## src/rtl/stack_pkg.sv

```systemverilog
// -----------------------------------------------------------------------------
// stack_pkg
//
// Shared types and constants for the 6502 stack push/pull engine.
//   stack_op_t          : command direction (PUSH writes downwards, PULL reads
//                         upwards from the current stack pointer).
//   stack_state_t       : sequencer states.
//   STACK_PAGE_DEFAULT  : high address byte of every stack access (page one).
// -----------------------------------------------------------------------------
package stack_pkg;

    typedef enum logic {
        PUSH = 1'b0,
        PULL = 1'b1
    } stack_op_t;

    typedef enum logic [2:0] {
        S_IDLE,
        S_PUSH,
        S_PULL,
        S_CAPTURE,
        S_DONE
    } stack_state_t;

    localparam logic [7:0] STACK_PAGE_DEFAULT = 8'h01;

endpackage

```

## src/rtl/stack_addr_gen.sv

```systemverilog
// -----------------------------------------------------------------------------
// stack_addr_gen
//
// Combinational stack address former shared by the push and pull paths.
// Produces {page, base - step} for PUSH and {page, base + step} for PULL.
// The offset wraps modulo 256, so the page byte never changes.
//
// Ports
//   page_i  [7:0]   high address byte
//   base_i  [7:0]   stack pointer the sequence started from
//   step_i  [1:0]   byte index within the sequence
//   op_i            PUSH (subtract) or PULL (add)
//   addr_o  [15:0]  full stack address
// -----------------------------------------------------------------------------
module stack_addr_gen
    import stack_pkg::*;
(
    input  logic [7:0]  page_i,
    input  logic [7:0]  base_i,
    input  logic [1:0]  step_i,
    input  stack_op_t   op_i,
    output logic [15:0] addr_o
);

    logic [7:0] offset;

    always_comb begin
        if (op_i == PULL) begin
            offset = base_i + {6'b0, step_i};
        end else begin
            offset = base_i - {6'b0, step_i};
        end
        addr_o = {page_i, offset};
    end

endmodule

```

## src/rtl/stack_sequencer.sv

```systemverilog
// -----------------------------------------------------------------------------
// stack_sequencer
//
// Multi-byte stack push/pull engine for the 6502 core. Takes the current stack
// pointer at command accept, issues 1-3 page-one memory strobes, and returns
// the updated stack pointer with a one-cycle load pulse.
//
// Ports
//   phi2            system clock, rising edge
//   reset_N         synchronous active-low reset
//   cmd_valid       command request
//   cmd_ready       command accepted when high together with cmd_valid
//   cmd_op          0 = PUSH, 1 = PULL
//   cmd_count [1:0] byte count 0-3
//   push_data [23:0] byte k in [8k+7:8k], byte 0 pushed first
//   s_IN      [7:0] stack pointer sampled at accept
//   mem_addr  [15:0] stack address, 0 when no strobe
//   mem_wdata [7:0] write data, 0 when not writing
//   mem_write_EN    write strobe
//   mem_read_EN     read strobe, data returns on mem_rdata the next cycle
//   mem_rdata [7:0] read data
//   pull_data [23:0] pulled bytes, byte k = k-th byte pulled
//   pull_valid      one-cycle pulse at the end of a non-empty PULL
//   s_OUT     [7:0] updated stack pointer
//   s_load_EN       one-cycle pulse to load s_OUT into the stack pointer
//   busy            high whenever a sequence is in progress
// -----------------------------------------------------------------------------
module stack_sequencer
    import stack_pkg::*;
#(
    parameter logic [7:0] STACK_PAGE = STACK_PAGE_DEFAULT
) (
    input  logic        phi2,
    input  logic        reset_N,
    input  logic        cmd_valid,
    output logic        cmd_ready,
    input  logic        cmd_op,
    input  logic [1:0]  cmd_count,
    input  logic [23:0] push_data,
    input  logic [7:0]  s_IN,
    output logic [15:0] mem_addr,
    output logic [7:0]  mem_wdata,
    output logic        mem_write_EN,
    output logic        mem_read_EN,
    input  logic [7:0]  mem_rdata,
    output logic [23:0] pull_data,
    output logic        pull_valid,
    output logic [7:0]  s_OUT,
    output logic        s_load_EN,
    output logic        busy
);

    // Sequence state
    stack_state_t state_q;
    stack_op_t    op_q;
    logic [1:0]   n_q;
    logic [23:0]  push_q;
    logic [7:0]   s_q;
    // Index of the next strobe to issue. PULL counts 1..N and needs N+1 = 4.
    logic [2:0]   k_q;

    // Registered outputs
    logic [15:0]  addr_q;
    logic [7:0]   wdata_q;
    logic         we_q;
    logic         re_q;
    logic [23:0]  pull_q;
    logic         pvalid_q;
    logic [7:0]   sout_q;
    logic         sload_q;

    // Combinational helpers
    logic         idle;
    logic         accept;
    stack_op_t    gen_op;
    logic [7:0]   gen_base;
    logic [1:0]   gen_step;
    logic [15:0]  gen_addr;
    logic [1:0]   cap_idx;

    always_comb begin
        idle   = (state_q == S_IDLE);
        accept = cmd_valid && idle && reset_N;

        // In IDLE the first strobe is formed straight from the command so it
        // can be registered at the accept edge; afterwards from latched state.
        if (idle) begin
            gen_op   = stack_op_t'(cmd_op);
            gen_base = s_IN;
            gen_step = cmd_op ? 2'd1 : 2'd0;
        end else begin
            gen_op   = op_q;
            gen_base = s_q;
            gen_step = k_q[1:0];
        end

        // Read k-1 lands in byte k-2. While in PULL the read on the pins is
        // k_q-1, so the byte being captured is k_q-3 (2-bit wrap: 3->0, 4->1).
        // CAPTURE always collects the final byte N-1.
        if (state_q == S_CAPTURE) begin
            cap_idx = n_q - 2'd1;
        end else begin
            cap_idx = k_q[1:0] - 2'd3;
        end
    end

    stack_addr_gen u_addr_gen (
        .page_i (STACK_PAGE),
        .base_i (gen_base),
        .step_i (gen_step),
        .op_i   (gen_op),
        .addr_o (gen_addr)
    );

    always_ff @(posedge phi2) begin
        if (!reset_N) begin
            state_q  <= S_IDLE;
            op_q     <= PUSH;
            n_q      <= '0;
            push_q   <= '0;
            s_q      <= '0;
            k_q      <= '0;
            addr_q   <= '0;
            wdata_q  <= '0;
            we_q     <= 1'b0;
            re_q     <= 1'b0;
            pull_q   <= '0;
            pvalid_q <= 1'b0;
            sout_q   <= '0;
            sload_q  <= 1'b0;
        end else begin
            // Strobes and pulses last one cycle unless re-asserted below.
            addr_q   <= '0;
            wdata_q  <= '0;
            we_q     <= 1'b0;
            re_q     <= 1'b0;
            pvalid_q <= 1'b0;
            sload_q  <= 1'b0;

            case (state_q)
                S_IDLE: begin
                    if (accept) begin
                        op_q   <= stack_op_t'(cmd_op);
                        n_q    <= cmd_count;
                        push_q <= push_data;
                        s_q    <= s_IN;
                        if (stack_op_t'(cmd_op) == PULL) begin
                            pull_q <= '0;
                        end
                        if (cmd_count == 2'd0) begin
                            state_q <= S_DONE;
                            sload_q <= 1'b1;
                            sout_q  <= s_IN;
                        end else if (stack_op_t'(cmd_op) == PULL) begin
                            state_q <= S_PULL;
                            addr_q  <= gen_addr;
                            re_q    <= 1'b1;
                            k_q     <= 3'd2;
                        end else begin
                            state_q <= S_PUSH;
                            addr_q  <= gen_addr;
                            wdata_q <= push_data[7:0];
                            we_q    <= 1'b1;
                            k_q     <= 3'd1;
                        end
                    end
                end

                S_PUSH: begin
                    if (k_q == {1'b0, n_q}) begin
                        state_q <= S_DONE;
                        sload_q <= 1'b1;
                        sout_q  <= s_q - {6'b0, n_q};
                    end else begin
                        addr_q  <= gen_addr;
                        wdata_q <= push_q[{k_q[1:0], 3'b000} +: 8];
                        we_q    <= 1'b1;
                        k_q     <= k_q + 3'd1;
                    end
                end

                S_PULL: begin
                    if (k_q >= 3'd3) begin
                        pull_q[{cap_idx, 3'b000} +: 8] <= mem_rdata;
                    end
                    if (k_q == {1'b0, n_q} + 3'd1) begin
                        state_q <= S_CAPTURE;
                    end else begin
                        addr_q <= gen_addr;
                        re_q   <= 1'b1;
                        k_q    <= k_q + 3'd1;
                    end
                end

                S_CAPTURE: begin
                    pull_q[{cap_idx, 3'b000} +: 8] <= mem_rdata;
                    state_q  <= S_DONE;
                    sload_q  <= 1'b1;
                    pvalid_q <= 1'b1;
                    sout_q   <= s_q + {6'b0, n_q};
                end

                S_DONE: begin
                    state_q <= S_IDLE;
                end

                default: begin
                    state_q <= S_IDLE;
                end
            endcase
        end
    end

    assign cmd_ready    = idle && reset_N;
    assign busy         = !idle;
    assign mem_addr     = addr_q;
    assign mem_wdata    = wdata_q;
    assign mem_write_EN = we_q;
    assign mem_read_EN  = re_q;
    assign pull_data    = pull_q;
    assign pull_valid   = pvalid_q;
    assign s_OUT        = sout_q;
    assign s_load_EN    = sload_q;

endmodule

```

## config.mk

```make
export PLATFORM = asap7
export DESIGN_NAME = stack_sequencer
export DESIGN_NICKNAME = d
export VERILOG_FILES = /design/src/rtl/stack_pkg.sv /design/src/rtl/stack_addr_gen.sv /design/src/rtl/stack_sequencer.sv
export SDC_FILE = /design/constraint.sdc
export NUM_CORES = 1
export LEC_CHECK = 0
export ABC_AREA = 1
export ABC_CLOCK_PERIOD_IN_PS = 1200
export BUFFER_PORTS_ARGS = -buffer_cell BUFx2_ASAP7_75t_R
export CAP_MARGIN = 40
export CORE_ASPECT_RATIO = 1.25
export CORE_MARGIN = 1
export CORE_UTILIZATION = 36
export CORNER = WC
export DETAILED_ROUTE_END_ITERATION = 6
export SLEW_MARGIN = 10
export SYNTH_ARGS = -nofsm -noshare
export SYNTH_HDL_FRONTEND = slang
export SYNTH_SLANG_ARGS = --single-unit
```

## constraint.sdc

```tcl
# times in ps, capacitances in fF
create_clock -name phi2 -period 1200 [get_ports phi2]
set_clock_uncertainty 10 [all_clocks]
set_input_delay 240 -clock phi2 [delete_from_list [all_inputs] [get_ports phi2]]
set_output_delay 240 -clock phi2 [all_outputs]
set_load 2 [all_outputs]
```

==> results of run 1 <==
area by class of cell:
type	instances	area, sq um	area share, %
clock inverter	3	0.525	0.584
multi-input combinational	417	43.3	48.1
inverter	111	4.94	5.50
timing repair buffer	106	7.73	8.60
clock buffer	13	2.11	2.35
tie	7	0.306	0.341
tap	122	3.56	3.96
sequential	94	27.4	30.5
cell usage in the layout, fill, tap and decap left out, drive strengths merged, types with 2 or more instances in the layout:
cell / netlist / final
FA: 3 / 3
NAND2: 59 / 59
INV: 111 / 113
AOI21: 48 / 48
NOR2: 40 / 40
NAND3: 4 / 4
AND2: 25 / 25
AND4: 8 / 8
OR3: 20 / 20
TIELO: 1 / 7
AO32: 10 / 10
XOR2: 14 / 14
XNOR2: 6 / 6
OAI21: 35 / 35
BUF: 44 / 119
AO21: 45 / 45
AND3: 14 / 14
OA21: 80 / 80
DFFHQN: 94 / 94
OR2: 2 / 2
sequential cells by signal (all words and copies together), names as in the netlist:
name and count:
op_q 1, pull_valid 1, n_q 2, mem_write_EN 1
s_OUT 8, push_q 24, s_q 8, s_load_EN 1
mem_read_EN 1, pull_data 24, mem_wdata 8, k_q 3
mem_addr 9, state_q 3
Yosys cell counts, types with 4 or more instances:
master,instances
XOR2x2,14
DFFHQNx1,94
XNOR2x2,6
AND4x1,8
AO32x1,10
OR3x1,20
AND2x2,23
BUFx3,7
OAI21x1,35
NAND3x1,4
AOI21x1,48
OA21x2,80
NAND2x1,56
AND3x1,14
INVx1,108
AO21x1,45
NOR2x1,39
BUFx2,32
routing by layer:
layer | GRT usage, % | part of all wire [%] | vias up
M1 | - | - | 2292
M2 | 15.5 | 39 | 2855
M3 | 14.7 | 49 | 233
M4 | 2.20 | 7.8 | 65
M5 | 2.25 | 3.6 | 0
M6 | 0 | 0 | 0
M7 | 0 | 0 | -
cells by family (layout without fill, tap and decap cells):
family | after synthesis | after routing | synth area share, %
XOR/XNOR | 20 | 20 | 4.05
flip-flops | 94 | 94 | 34.6
other | 1 | 7 | 0.0552
AND/OR/NAND/NOR | 173 | 173 | 20.2
adder cells (fa/ha/maj) | 3 | 3 | 0.773
buffers and inverters | 155 | 233 | 10.7
AO/OA/AOI/OAI | 221 | 221 | 29.6
worst max-delay path by stage:
stage	startpoint	end	depth (start not counted)
2_1_floorplan	state_q[0]$_SDFFE_PN0P_	s_OUT[7]$_SDFFE_PN0P_	16
3_3_place_gp	state_q[0]$_SDFFE_PN0P_	s_OUT[7]$_SDFFE_PN0P_	14
3_5_place_dp	state_q[0]$_SDFFE_PN0P_	s_OUT[7]$_SDFFE_PN0P_	14
4_1_cts	state_q[0]$_SDFFE_PN0P_	s_OUT[7]$_SDFFE_PN0P_	14
5_1_grt	state_q[0]$_SDFFE_PN0P_	s_OUT[7]$_SDFFE_PN0P_	14
6_report	state_q[0]$_SDFFE_PN0P_	s_OUT[7]$_SDFFE_PN0P_	14
worst register-to-register path: cells and delay by family, from the launching register on:
| family | cells | stage delay [ps] |
|---|---|---|
| AO/OA/AOI/OAI | 4 | 203 |
| AND/OR/NAND/NOR | 4 | 158 |
| buffers and inverters | 3 | 130 |
| adder cells (fa/ha/maj) | 2 | 111 |
| flip-flops | 1 | 107 |
| XOR/XNOR | 1 | 50 |
power breakdown:
| group | switching [mW] | internal [mW] | leakage, nW |
|---|---|---|---|
| clock | 0.0263 | 0.0289 | 46.0 |
| combinational | 0.117 | 0.0829 | 832 |
| sequential | 0.0118 | 0.0966 | 246 |
| total | 0.155 | 0.208 | 1120 |
==> results.toml, run 1 <==
[power]
power_uw = 365
peakVddDrop_mv = 1.35
p_leak_nw = 1120
powerDensity_mw_per_mm2 = 4060

[sta]
setup_viol = 0
worst_slack_ps = 405
tns_ps = 0
holdWs_ps = 82.0
rsz0062_at_grt = "false"
tightest_slew_ps = 224
period_needed_ps = 795
slew_headroom_pct = 29.9
slew_violations = 0
finalCritPeriodShare_pct = 66.2
hold_violations = 0
max_freq_mhz = 1260

[drt]
drt-initial-drc-count = 117
routed_via_density = 6.24
wl_m4_um = 126
via_count = 5445
routed_wl_um = 1610
first_pass_iters = 3
ant_nets = 0
wl_per_cell_um = 1.84
wl_m3_um = 789
drt-m2-wl_um = 631
remaining_drc_errors = 0

[cts]
cts_setup_buffers = 0
path_clk_slew_ps = 46
cts_tree = "built"
clock_sinks = 94
hold_buffers = 0
clockBufferDepth = 2
post_cts_resized = 0
clk_root_buffer_cell = "BUFx4"
ctsHtreeMaxLevel = 3
cts_inserted_buffers = 9
clkLatencyLatePin_ps = 98

[synthesis]
synth-seq-cells = 94
synthCells = 667
yosysSeqAreaShare_pct = 34.6
async_reset_ff_share_pct = 0
ys.flop_type = "DFFHQNx1"
synth_area_per_cell_sq_um = 0.119
synth_area_sq_um = 79.2
ys_top_cells_by_area = "DFFHQNx1, OA21x2, AOI21x1, NAND2x1, INVx1"
netlist-cell-type-count = 32
synth_largest_area_cell = "DFFHQNx1"
synth.top_cell.area_share_pct = 34.6
ys_warn_count = 1

[critical_path]
path_delay_family = "compound AO/OA/AOI/OAI gates"
r2r-end = "s_OUT[7]$_SDFFE_PN0P_"
worst_setup_path_end_kind = "flop"
reg2reg_from = "state_q[0]$_SDFFE_PN0P_"
crit_buf_inv = 3
worstPathArrival_ps = 857
path_common_cell = "INVx1"
path_cells = "INVx1 > NAND2x1 > OAI21x1 > INVx1 > AO32x1 > FAx1 > FAx1 > INVx1 > NOR2x1 > NAND3x1 > NAND2x1 > XOR2x2 > OAI21x1 > AOI21x1"
cp_slowest_stage_delay_ps = 107
path_class = "reg2reg"
critPathRequiredTime_ps = 1262
start_kind = "flop"
crit_path_max_fanout = 12
cpMaxStageDelayCell = "DFFHQNx1"
reg2reg_depth = 14
rrSetupSlack_ps = 405

[cells_and_area]
nNetsFinal = 795
nFillCells = 1179
final_cell_area_sq_um = 89.8
syn_to_final_growth_pct = 13.4
drive_gt1_share_pct = 34.6
n_antenna_cell = 0
layoutNonFillerInstCount = 873
final_core_util_pct = 41.2

[place]
dp_hpwl_um = 1240
dp_cells = 857
place_ws_ps = 413
routabilityCongestion = 0.574
postPlaceCellArea_sq_um = 87.2
port_buffers = 100

[worst_hold_path]
hold_depth = 3
hold_path.class = "reg2reg"
min-delay-start = "pull_data[15]$_SDFFE_PN0P_"
min_to = "pull_data[15]$_SDFFE_PN0P_"

[grt]
overflow = 0
grt_pass1_wl_um = 2560
grt_max_degree = 36
grt_pass1_vias = 5230
grt.total_usage_pct = 7.10

[status]
outcome = "finished clean"

[floorplan]
die-area_sq_um = 284
die_w_um = 15.3
boundaryPins = 108
core-area_sq_um = 218
fp-row-count = 61
die_y_um = 18.6
initial_core_util_pct = 36.4

[flow_run]
max-cap-violations = 0
Note: power is estimated with default switching activity, not from simulation.
==> inputs of run 2 (changes only) <==
Settings changed: ABC_CLOCK_PERIOD_IN_PS 1200 to 815.
Clock period 1200 ps to 815 ps, I/O delays scaled along.
==> results.toml, run 2 (synthesis results as in run 1) <==
[power]
pwr-share-clk_pct = 12.4
sw_frac_of_total_pct = 43.4
internal_power_uw = 296
p_sw_uw = 228
p_leak_nw = 1120
peakVddDrop_mv = 1.38
powerDensity_mw_per_mm2 = 5860
p_comb_share_pct = 58.1
seqPwrFrac_pct = 29.6

[critical_path]
path_cells = "INVx1 > NAND2x1 > AND3x1 > NAND2x1 > NAND3x1 > INVx1 > NOR2x1 > AOI21x1 > OAI21x1 > AOI21x1"
reg2reg_depth = 10
rrSetupSlack_ps = 160
crit_path_max_fanout = 14
critPathRequiredTime_ps = 878
worst_setup_path_end_kind = "flop"
cp-startpoint = "k_q[0]$_SDFFE_PN0P_"
start_kind = "flop"
cp_slowest_stage_delay_ps = 122
cpMaxStageDelayCell = "INVx1"
worstPathArrival_ps = 717
path_class = "reg2reg"
reg2reg_from = "k_q[0]$_SDFFE_PN0P_"
r2r-end = "mem_addr[4]$_SDFF_PN0_"

[grt]
grt_max_degree = 43
grt_pass1_wl_um = 2570
overflow = 0
grt.total_usage_pct = 7.14
grt_pass1_vias = 5257

[sta]
worst_slack_ps = 160
hold_violations = 0
tns_ps = 0
rsz0062_at_grt = "false"
max_freq_mhz = 1530
tightest_slew_ps = 261
finalCritPeriodShare_pct = 80.3
setup_viol = 0
holdWs_ps = 82.5
slew_violations = 0
period_needed_ps = 655
slew_headroom_pct = 18.6

[place]
place_ws_ps = 163
dp_hpwl_um = 1280
dp_cells = 864
routabilityCongestion = 0.572
postPlaceCellArea_sq_um = 87.8
port_buffers = 100

[cts]
cts_setup_buffers = 0
clockBufferDepth = 2
hold_buffers = 0
post_cts_resized = 0
cts_inserted_buffers = 9
ctsHtreeMaxLevel = 3
clock_sinks = 94
clk_root_buffer_cell = "BUFx4"
cts_tree = "built"
path_clk_slew_ps = 40
clkLatencyLatePin_ps = 97

[drt]
drt-initial-drc-count = 112
routed_wl_um = 1650
wl_per_cell_um = 1.88
ant_nets = 0
first_pass_iters = 4
remaining_drc_errors = 0
routed_via_density = 6.33
via_count = 5567

[worst_hold_path]
min_to = "pull_data[13]$_SDFFE_PN0P_"
min-delay-start = "pull_data[13]$_SDFFE_PN0P_"
hold_path.class = "reg2reg"
hold_depth = 3

[floorplan]
boundaryPins = 108
die-area_sq_um = 284
core-area_sq_um = 218
die_y_um = 18.6
initial_core_util_pct = 36.4
die_w_um = 15.3
fp-row-count = 61

[cells_and_area]
drive_gt1_share_pct = 35.2
nNetsFinal = 802
final_cell_area_sq_um = 89.6
final_common_cell = "BUFx2"
layoutNonFillerInstCount = 880
n_antenna_cell = 0
final_cell_mix = "BUFx2, INVx1, DFFHQNx1, OA21x2, NAND2x1"
syn_to_final_growth_pct = 13.1

[flow_run]
max-cap-violations = 0

[status]
outcome = "finished clean"
run 2: how the worst max path moves through the flow:
stage | endpoint | slack [ps]
finish | mem_addr[4]$_SDFF_PN0_ | 160
global route | mem_addr[4]$_SDFF_PN0_ | 130
CTS | s_OUT[7]$_SDFFE_PN0P_ | 156
detailed placement | s_OUT[7]$_SDFFE_PN0P_ | 163
global placement | s_OUT[7]$_SDFFE_PN0P_ | 164
floorplan | s_OUT[7]$_SDFFE_PN0P_ | 151
run 2: worst max-delay path: cells and delay by family (launching register included):
| kind | cells | cell delay [ps] |
|---|---|---|
| buf+inv | 2 | 187 |
| simple gates | 5 | 180 |
| compound gates | 3 | 135 |
| flops | 1 | 114 |
run 2: power by group through the flow:
stage	logic, mW	clock network [mW]	registers (mW)
finish	0.305	0.0649	0.155
global route	0.322	0.0693	0.156
CTS	0.307	0.0662	0.155
detailed placement	0.306	0	0.160
global placement	0.306	0	0.160
floorplan	0.283	0	0.158
run 2: area by class of cell:
type | instances | area [sq um]
Clock buffer | 15 | 1.71
Clock inverter | 1 | 0.102
Fill cell | 1172 | 128
Inverter | 111 | 4.94
Multi-Input combinational cell | 417 | 43.3
Sequential cell | 94 | 27.4
Tap cell | 122 | 3.56
Tie cell | 7 | 0.306
Timing Repair Buffer | 113 | 8.33
run 2: routing by layer:
layer	vias up	wire length [um]	GRT usage, %
M1	2307	-	-
M4	64	125	2.31
M3	237	816	14.8
M7	-	0	0
M5	0	57	2.22
M2	2959	652	15.5
M6	0	0	0
run 2: per-stage QoR:
step / util [%] / total power, mW
2_1_floorplan: - / 0.441
4_1_cts: 41.1 / 0.528
3_3_place_gp: 40.3 / 0.466
6_report: 41.1 / 0.525
5_1_grt: 41.1 / 0.547
3_5_place_dp: 40.3 / 0.467
==> inputs of run 3 (changes only) <==
Settings changed: ABC_CLOCK_PERIOD_IN_PS 815 to 630.
Clock period 815 ps to 630 ps, I/O delays scaled along.
==> results.toml, run 3 (synthesis results as in run 1) <==
[grt]
overflow = 0
grt_max_degree = 43
grt_pass1_wl_um = 2570
grt_pass1_vias = 5259
grt.total_usage_pct = 7.17

[drt]
routed_via_density = 6.34
wl_per_cell_um = 1.85
remaining_drc_errors = 0
via_count = 5634
routed_wl_um = 1640
drt-initial-drc-count = 118
ant_nets = 0
first_pass_iters = 4

[power]
peakVddDrop_mv = 2.05
seqPwrFrac_pct = 29.0
powerDensity_mw_per_mm2 = 7610
power_uw = 693
pwr-share-clk_pct = 13.3
internal_power_uw = 390
p_leak_nw = 1140
sw_frac_of_total_pct = 43.5
p_sw_uw = 302
p_comb_share_pct = 57.8

[cts]
clk_root_buffer_cell = "BUFx4"
cts_tree = "built"
path_clk_slew_ps = 48
clockBufferDepth = 2
clkLatencyLatePin_ps = 100
post_cts_resized = 0
ctsHtreeMaxLevel = 3
clock_sinks = 94
cts_inserted_buffers = 9

[cells_and_area]
n_antenna_cell = 0
drive_gt1_share_pct = 36.3
final_common_cell = "BUFx2"
nNetsFinal = 810
nFillCells = 1181
final_cell_area_sq_um = 91.1
seq_area_sq_um = 27.4
syn_to_final_growth_pct = 15.0
multi_input_area_sq_um = 43.3
final_cell_mix = "BUFx2, INVx1, DFFHQNx1, OA21x2, NAND2x1"

[critical_path]
reg2reg_depth = 14
start_kind = "flop"
path_class = "reg2reg"
worstPathArrival_ps = 664
worst_setup_path_end_kind = "flop"
critPathRequiredTime_ps = 694
crit_path_max_fanout = 4
reg2reg_from = "state_q[0]$_SDFFE_PN0P_"
cp-startpoint = "state_q[0]$_SDFFE_PN0P_"

[place]
postPlaceCellArea_sq_um = 88.5
dp_hpwl_um = 1260
routabilityCongestion = 0.563
port_buffers = 100
place_ws_ps = 27.0

[worst_hold_path]
hold_depth = 2
hold_path.class = "in2reg"
min-delay-start = "push_data[9]"

[sta]
holdWs_ps = 44.4
worst_slack_ps = 29.8
period_needed_ps = 600
max_freq_mhz = 1670
setup_viol = 0
slew_headroom_pct = 30.7
tightest_slew_ps = 222
rsz0062_at_grt = "false"
slew_violations = 0
finalCritPeriodShare_pct = 95.3
tns_ps = 0
hold_violations = 0

[floorplan]
die_y_um = 18.6
fp-row-count = 61
initial_core_util_pct = 36.4
core-area_sq_um = 218
boundaryPins = 108
die_w_um = 15.3
die-area_sq_um = 284

[status]
outcome = "finished clean"

[flow_run]
max-cap-violations = 0
-- run 3: final timing paths --
kind	to	slack [ps]
max	s_OUT[7]$_SDFFE_PN0P_	30
min	push_q[9]$_SDFFE_PN0P_	44
max reg2reg	s_OUT[7]$_SDFFE_PN0P_	30
min reg2reg	pull_data[23]$_SDFFE_PN0P_	83
-- run 3: metal layers --
layer,share of wire (%),global-route usage [%],vias to the layer above,wire [um]
M7,0,0,-,0
M2,40,15.6,2980,650
M3,48,14.7,269,794
M1,-,-,2322,-
M6,0,0,0,0
M4,7.9,2.02,63,130
M5,4.1,2.71,0,67
-- run 3: timing repair --
action,CTS,global route
setup buffers,0,2
hold buffers,0,0
endpoints found under the setup margin,0,3
-- run 3: layout make-up --
type	instances	area share (%)
multi-input combinational	417	47.6
sequential	94	30.1
timing repair buffer	121	9.97
inverter	111	5.48
tap	122	3.91
clock buffer	11	1.62
clock inverter	5	1.02
tie	7	0.336
-- run 3: stage by stage --
stage	std cells	util, %
floorplan	673	-
global placement	870	40.6
detailed placement	870	40.6
CTS	886	41.7
global route	888	41.8
finish	888	41.8
-- run 3: critical path: stages (launching register included) --
cell and delay [ps]:
DFFHQNx1 96, INVx2 31, NAND2x2 23, OAI21x1 32
INVx3 20, AO32x1 55, FAx1 62, FAx1 49
INVx1 35, NOR2x1 33, NAND3x1 26, NAND2x1 18
XOR2x2 50, OAI21x1 15, AOI21x1 19
-- run 3: power by group through the flow --
stage                     combinational, mW  sequential [mW]  clock (mW)
after floorplan                       0.368            0.204           0
after global placement                0.400            0.207           0
after detailed placement              0.400            0.208           0
after CTS                             0.401            0.201      0.0946
after global routing                  0.422            0.203      0.0986
final                                 0.400            0.201      0.0920
